===== config.mk =====
export PLATFORM = ihp-sg13g2
export DESIGN_NAME = cache_mem_arbiter
export DESIGN_NICKNAME = d
export VERILOG_FILES = /design/src/rtl/cache_mem_arbiter.sv
export SDC_FILE = /design/constraint.sdc
export NUM_CORES = 1
export LEC_CHECK = 0
export CAP_MARGIN = 20
export CORE_MARGIN = 22
export CORE_UTILIZATION = 40
export DETAILED_ROUTE_END_ITERATION = 6
export DONT_BUFFER_PORTS = 1
export SLEW_MARGIN = 5
export SYNTH_ARGS = -nofsm -noshare
export SYNTH_HDL_FRONTEND = slang
export SYNTH_SLANG_ARGS = --single-unit

===== constraint.sdc =====
create_clock -name clk -period 1.5 [get_ports clk]
set_input_delay 0.075 -clock clk [delete_from_list [all_inputs] [get_ports clk]]
set_output_delay 0.075 -clock clk [all_outputs]
set_load 0.01 [all_outputs]

===== src/rtl/cache_mem_arbiter.sv =====
// Shares one physical memory port between the I-cache and D-cache miss paths.
// The D side wins contests, but a streak limiter forces fetch through periodically.
module cache_mem_arbiter #(
  parameter int LINE_W       = 128,
  parameter int ADDR_W       = 16,
  parameter int D_STREAK_MAX = 3
) (
  input  logic              clk,
  input  logic              rst,
  input  logic              i_read,
  input  logic [ADDR_W-1:0] i_address,
  output logic [LINE_W-1:0] i_rdata,
  output logic              i_resp,
  input  logic              d_read,
  input  logic              d_write,
  input  logic [ADDR_W-1:0] d_address,
  input  logic [LINE_W-1:0] d_wdata,
  output logic [LINE_W-1:0] d_rdata,
  output logic              d_resp,
  output logic              pmem_read,
  output logic              pmem_write,
  output logic [ADDR_W-1:0] pmem_address,
  output logic [LINE_W-1:0] pmem_wdata,
  input  logic [LINE_W-1:0] pmem_rdata,
  input  logic              pmem_resp
);
  // state   | meaning
  // IDLE    | no owner; grant decision taken from the current requests
  // SERVE_I | I-cache line read in flight on pmem
  // SERVE_D | D-cache line read or writeback in flight on pmem
  // RELEASE | dead cycle so the finished requester can drop its request
  localparam logic [1:0] IDLE    = 2'd0;
  localparam logic [1:0] SERVE_I = 2'd1;
  localparam logic [1:0] SERVE_D = 2'd2;
  localparam logic [1:0] RELEASE = 2'd3;

  localparam logic [3:0] STREAK_MAX = 4'(D_STREAK_MAX);

  logic [1:0]        state;
  logic [3:0]        streak;
  logic [LINE_W-1:0] i_rdata_q;
  logic [LINE_W-1:0] d_rdata_q;
  logic              d_req;
  logic              grant_d;
  logic              grant_i;

  always_comb begin
    d_req   = d_read | d_write;
    grant_d = 1'b0;
    grant_i = 1'b0;
    if (d_req && i_read) begin
      grant_d = (streak < STREAK_MAX);
      grant_i = !grant_d;
    end else begin
      grant_d = d_req;
      grant_i = i_read;
    end
  end

  // Response and data are forwarded combinationally in the completion cycle only.
  assign i_resp  = (state == SERVE_I) & pmem_resp;
  assign d_resp  = (state == SERVE_D) & pmem_resp;
  assign i_rdata = i_resp ? pmem_rdata : i_rdata_q;
  assign d_rdata = d_resp ? pmem_rdata : d_rdata_q;

  always_ff @(posedge clk) begin
    if (rst) begin
      state        <= IDLE;
      streak       <= 4'd0;
      pmem_read    <= 1'b0;
      pmem_write   <= 1'b0;
      pmem_address <= '0;
      pmem_wdata   <= '0;
      i_rdata_q    <= '0;
      d_rdata_q    <= '0;
    end else begin
      case (state)
        IDLE: begin
          if (grant_d) begin
            state        <= SERVE_D;
            pmem_address <= d_address;
            pmem_wdata   <= d_wdata;
            pmem_write   <= d_write;
            pmem_read    <= !d_write;
            streak       <= i_read ? streak + 4'd1 : 4'd0;
          end else if (grant_i) begin
            state        <= SERVE_I;
            pmem_address <= i_address;
            pmem_read    <= 1'b1;
            pmem_write   <= 1'b0;
            streak       <= 4'd0;
          end
        end
        SERVE_I, SERVE_D: begin
          if (pmem_resp) begin
            state      <= RELEASE;
            pmem_read  <= 1'b0;
            pmem_write <= 1'b0;
            if (state == SERVE_I) i_rdata_q <= pmem_rdata;
            else                  d_rdata_q <= pmem_rdata;
          end
        end
        default: state <= IDLE;
      endcase
    end
  end
endmodule


Word level (Yosys, flattened, before mapping)
Index checks and enable logic that the tools add are counted.

storage, ports and cells
  register bits after elaboration = 408

operators by class
  equality and inequality tests = 4
  $add $sub $neg = 1
  muxes and demuxes = 20
  order comparisons = 1
  reduce and logical (&&, ||, !) cells = 13
  bitwise logic cells = 4

operators by type and width
  kind                 count
  $mux 128             2
  $mux 16              2
  $mux 4               3
  $reduce_and 3->1     3
  $mux 1               7
  $mux 2               3
  $reduce_and 2->1     3
  $add 4x1->4 const B  1
  $lt 4x2->1 const B   1
  $pmux 1 s2           2
  $pmux 2 s2           1
  $reduce_bool 2->1    2
  $ne 3x3->1 const B   1
  $and 1x1->1          2
  $eq 2x1->1 const B   1
  $eq 2x2->1 const B   1
  $logic_not 1->1      2
  $logic_not 2->1      1
  $ne 2x2->1 const B   1
  $reduce_or 2->1      1
  $logic_and 1x1->1    1
  $not 1->1            1
  $or 1x1->1           1

Longest topological paths before layout
Gate-level depths: netlist (run 1).

  depth in word-level cells = 6
  mapped depth = 8
  gate-level depth less buffers = 5

Worst setup path before layout (run 1)
OpenSTA, ideal clock, no wires.

  path kind = register to register
  start point = register state[0]
  end point = register pmem_wdata[10]
  path buffers = 4
  arrival = 0.972 ns
  period minus slack after synthesis = 1.100 ns
  path slack = 0.400 ns
  stages on the path, launching flop included = 9
  cells stage by stage = dfrbpq_1 > buf_16 > or2_1 > buf_4 > nor3_2 > buf_16 > buf_16 > nand2_2 > a21oi_2

on the way
  cells in the longest elaborated chain, start to end = 2

ends and longest elaborated chain
  item                        RTL line  RTL
  from (decl)                 39        logic [1:0] state;
  from (signal assigned)      68        state <= IDLE;
  from (signal assigned)      80        state <= SERVE_D;
  from (signal assigned)      87        state <= SERVE_I;
  $logic_not 2->1             77        case (state)
  $reduce_and 2->1 (no line)  -
  to (signal assigned)        82        pmem_wdata <= d_wdata;
  to (decl)                   23        output logic [LINE_W-1:0] pmem_wdata,

No other way between the ends.
A chain may end at the register's enable or synchronous reset.

Worst setup path after layout (run 1)
  start point = register state[1]
  end point = output port d_rdata[99]

on the way
  cells in the longest elaborated chain, start to end = 3

ends and longest elaborated chain
  item         RTL line  RTL
  $eq 2x2->1   62        assign d_resp = (state == SERVE_D) & pmem_resp;
  $and 1x1->1  62
  $mux 128     64        assign d_rdata = d_resp ? pmem_rdata : d_rdata_q;
  to (decl)    18        output logic [LINE_W-1:0] d_rdata,

No other way between the ends.

==> results.md, run 1 <==
- CP arrival: 1.34 ns
- Worst-path clk slew: 0.03 ns
- Setup violations, final: 0
- Worst Tran Pin Value: 0.696 ns
- Pre-CTS worst setup slack: 0.0734 ns
- FP Rows: 77
- Hold WC Path Type: in -> reg
- Rel. slew slack: 0.722
- Leak: 2800 nW
- Max_cap viols: 0
- DRC: 0
- Largest net degree at the start of global routing: 398
- Tap cells: 0
- Worst Setup End Kind: output pin
- Achievable frequency: 705 MHz
- Most frequent cells in the layout: tiehi, dfrbpq_1, dlygate4sd3_1
- Max VDD drop: 17700 uV
- Clock Latency Late Sink: 0.29 ns
- Layout area overhead: 37.2%
- Number of global-route vias before repair: 15.1k
- Placer congestion estimate: 0.657
- Post-route ant nets: 0
- RSZ-0062 raised after global routing: yes
- Crit share post-route: 0.946
- Gr ovfl total: 0
- HPWL after detailed placement: 67300 um
- Clk_skew: 0.00487 ns
- Diode count: 0
- Vias per cell: 5.62
- Layout fillers: 4195
- I/O Pins: 698
- Syn_area_per_cell: 22.1 um2
- CTS tree: done
- CP required: 1.42 ns
- Initial DRC count: 1002
- Initial antenna violation count: 0
- Crit path kind: reg -> out
- FF/Latch Area: 19900 um2
- FF+latch count, synth: 406
- Core area: 84800 um2
- Synth Instances: 1541
- DR vias: 14.5k
- H-tree levels: 3
- First-pass GRT wire length: 130000 um
- Layout Utilization: 0.551
- Most common cell after layout, fill and taps aside: tiehi
- Outcome: complete, but fails checks
- Multi-input gate area: 12200 um2
- PD cells: 605 nW/um2
- Ys flop type: dfrbpq_1
- Seq/Total Area, Yosys: 0.584
- Ys Warns: 1
- Startpoint Class: flip-flop
- Final Max Tran Viols: 0
- Clock Path Buffers: 3
- PortBufs: 0
- Syn Std Cell Area: 34100 um2
- Fin nets: 2874
- Die width: 336 um
- Cell variety after synth: 27
- Hold Worst Slack: -0.0669 ns
- DR pass1 iterations: 5
- CTS buffer count: 60
- Die Y: 336 um
- GRT Resource Usage Total: 0.103
- Clock Sinks: 406
- Final wirelength: 92700 um
- Starting Density: 0.402
- DR WL/cell: 35.9 um
- Tmin final: 1.42 ns
- Share of cells above drive strength 1: 0.164
- Max-fanout violation count: 0
- Root buf cell: buf_16
- Largest fanout on the critical path: 7
- Violated checks: negative hold slack
- Final hold vios: 44
- Die Area: 113000 um2
- Worst Setup Slack, final: 0.0810 ns
[worst paths after layout]
path	startpoint	to	slack [ns]	cells past startpoint
max	state[1]	d_rdata[99]	0.08	8
min	rst	pmem_address[0]	-0.07	1
max reg2reg	state[1]	pmem_address[7]	0.10	8
min reg2reg	pmem_address[7]	pmem_address[7]	0.35	2
[Yosys cell counts (14+ instances only)]
cell type  number  area share
a21oi_1        14      0.0037
a221oi_1       17      0.0072
nor2b_1       273       0.073
nand2_1       140       0.030
buf_2          22      0.0059
buf_8          24       0.017
nand2_2       121       0.039
a21oi_2       121       0.052
nor3_1         17      0.0045
o21ai_1        19      0.0051
buf_16         14       0.019
dfrbpq_1      406        0.58
buf_1          45      0.0096
nor2_1         17      0.0036
mux2_1        257        0.14
[state kept, by name, summed over array words and instances, names as in the netlist]
| register | flops |
|---|---|
| d_rdata_q | 128 |
| i_rdata_q | 128 |
| pmem_wdata | 128 |
| pmem_address | 16 |
| state | 2 |
| streak | 2 |
| pmem_read | 1 |
| pmem_write | 1 |
[final cells by class]
cell class	count	area share
inverter	5	0.000699
multi-input combinational	1012	0.262
sequential	406	0.426
timing repair buffer	689	0.185
tie	406	0.0631
clock inverter	1	0.000155
clock buffer	65	0.0631
[report_power, final]
part | switching (W) | internal [W]
Sequential | 0.000327 | 0.0154
Clock | 0.00327 | 0.00630
Combinational | 0.00142 | 0.00154
[worst max-delay path: stages, from the launching register on]
cell and delay (ns):
dfrbpq_2 0.20, nor2b_2 0.13, nand2_2 0.07, buf_8 0.09, inv_4 0.06, buf_8 0.10, buf_4 0.11, mux2_1 0.18
buf_1 0.12
[timing repair]
action | 4_1_cts | 5_1_grt
endpoints found under the hold margin | 397 | 3
hold buffers | 293 | 2
pin swaps | 1 | 1
resized for setup | 63 | 76
setup endpoints to repair | 212 | 259
setup buffers | 3 | 23
[per-stage QoR]
stage	cell area [um2]	power, W	cells	hold slack [ns]	TNS (ns)
6_report	46700	0.0283	2584	-0.0669	0
5_1_grt	46700	0.0290	2584	0.00212	-2.54
2_1_floorplan	37000	0.0175	1946	0.174	0
4_1_cts	46000	0.0281	2559	-0.0623	-0.00736
3_3_place_gp	37900	0.0179	2197	0.175	0
3_5_place_dp	37900	0.0179	2197	0.178	0
[metal layers]
metal	share of wire	wire (um)	GRT usage	vias up
Metal1	-	-	-	7120
Metal4	0.040	3720	0.00594	12
Metal5	0.0018	164	0.000485	-
Metal3	0.47	43200	0.172	479
Metal2	0.49	45600	0.242	6907
[kinds of logic after synthesis]
logic type	count (synthesis)	share of synthesized area
flip-flops	406	0.584
buffers and inverters	122	0.0567
AND/OR/NAND/NOR	583	0.154
other	1	0.000213
AO/OA/AOI/OAI	172	0.0680
multiplexers	257	0.137
Power figures use the tool's default switching activity.
==> inputs of run 2 (changes only) <==
--- a/config.mk
+++ b/config.mk
@@ -10,7 +10,8 @@
 export CORE_UTILIZATION = 40
 export DETAILED_ROUTE_END_ITERATION = 6
 export DONT_BUFFER_PORTS = 1
-export SLEW_MARGIN = 5
+export REMOVE_ABC_BUFFERS = 1
+export SLEW_MARGIN = 20
 export SYNTH_ARGS = -nofsm -noshare
 export SYNTH_HDL_FRONTEND = slang
 export SYNTH_SLANG_ARGS = --single-unit
==> results.md, run 2 (same netlist as run 1, synthesis figures left out) <==
- Outcome: complete, but fails checks
- Violated checks: negative hold slack
- Die width: 336 um
- Share of cells above drive strength 1: 0.182
- Most frequent cells in the layout: tiehi, dfrbpq_1, dlygate4sd3_1
- Worst Tran Pin Value: 1.27 ns
- Starting Density: 0.402
- Initial DRC count: 820
- Largest fanout on the critical path: 6
- Vias per cell: 5.52
- Layout area overhead: 37.5%
- DR vias: 14.3k
- Top flop regs: d_rdata_q: 128 flops, i_rdata_q: 128 flops, pmem_wdata: 128 flops
- Most common cell after layout, fill and taps aside: tiehi
- R2R Setup Slk: 0.09 ns
- GRT Resource Usage Total: 0.102
- Largest net degree at the start of global routing: 398
- First-pass GRT wire length: 129000 um
- Max VDD drop: 17400 uV
- Crit path kind: reg -> reg
- PD cells: 603 nW/um2
- HPWL after detailed placement: 67900 um
- Initial antenna violation count: 0
- Rel. slew slack: 0.495
- WL Metal4: 2890 um
- Aggregate negative setup slack: 0 ns
- Fin nets: 2883
- Post-route ant nets: 0
- Startpoint Class: flip-flop
- Clock Path Buffers: 3
- Hold WC Path Type: in -> reg
- PortBufs: 0
- Tap cells: 0
- CP arrival: 1.54 ns
- Max_cap viols: 0
- Number of global-route vias before repair: 15.1k
- CTS buffer count: 60
- Final hold vios: 20
- Pre-CTS worst setup slack: -0.0864 ns
- Worst-path clk slew: 0.03 ns
- Die Area: 113000 um2
- Max-fanout violation count: 0
- RSZ-0062 raised after global routing: yes
- Diode count: 0
- Placed cell area: 38200 um2
- Hold Worst Slack: -0.0711 ns
- CTS tree: done
- Gr ovfl total: 0
- Core area: 84800 um2
- DR pass1 iterations: 4
- Setup violations, final: 0
- Wire length on Metal2: 46900 um
- Tmin final: 1.41 ns
- Routed Metal3 length: 41900 um
- FP Rows: 77
- Final Max Tran Viols: 0
- Finished Cell Area: 46800 um2
- Top sig layer: Metal5
- Die Y: 336 um
- Clk_skew: 0.00956 ns
- CP required: 1.63 ns
- I/O Pins: 698
- Clock Sinks: 406
- H-tree levels: 3
- DR WL/cell: 35.5 um
- Leak: 2790 nW
- Worst Setup End Kind: flip-flop
- Clock Latency Late Sink: 0.29 ns
- Achievable frequency: 709 MHz
- Placer congestion estimate: 0.661
- DRC: 0
- Worst Setup Slack, final: 0.0896 ns
- Crit share post-route: 0.940
- Final wirelength: 92000 um
- Root buf cell: buf_16
run 2: cell types whose count changed in the layout (fill, tap and decap cells not counted), sizes merged:
cell	delta
dlygate4sd3	+3
buf	+8
dlygate4sd2	-2
run 2: repair_timing:
action	in CTS	in global routing
hold buffers	293	2
setup buffers	6	15
endpoints found under the hold margin	396	3
endpoints found under the setup margin	242	198
pin swaps	2	2
resized for setup	52	112
run 2: metal layers:
layer   up-vias  global-route usage
Metal5        -            0.000728
Metal4       12             0.00352
Metal3      372               0.167
Metal2     6781               0.245
Metal1     7142                   -
run 2: power by group:
part           switching, W  internal, W  total (W)
logic               0.00140      0.00153    0.00293
clock network       0.00326      0.00629    0.00956
registers          0.000333       0.0154     0.0157
run 2: worst max-delay path: stages, from the launching register on:
cell and delay, ns:
dfrbpq_1 0.22, and3_1 0.20, buf_1 0.18, a221oi_1 0.13
dlygate4sd3_1 0.42, nor3_1 0.10
run 2: path summary, 6_finish.rpt:
check,from,cells after the start,to
setup / recovery,streak[1],5,pmem_address[0]
hold / removal,rst,1,pmem_wdata[22]
setup reg to reg,streak[1],5,pmem_address[0]
hold reg to reg,pmem_wdata[69],2,pmem_wdata[69]
run 2: layout make-up:
class | instances | area [um2]
clock buffer | 65 | 2950
clock inverter | 1 | 7.26
fill | 4218 | 38000
inverter | 5 | 32.7
multi-input combinational | 1012 | 12200
sequential | 406 | 19900
tie | 406 | 2950
timing repair buffer | 698 | 8750
run 2: through the flow:
stage	power [W]	cells	util	hold slack, ns
floorplan	0.0174	1829	-	0.125
global route	0.0290	2593	0.552	0.00770
finish	0.0282	2593	0.552	-0.0711
global placement	0.0180	2207	0.450	0.175
detailed placement	0.0180	2210	0.451	0.177
CTS	0.0282	2575	0.544	0.00109
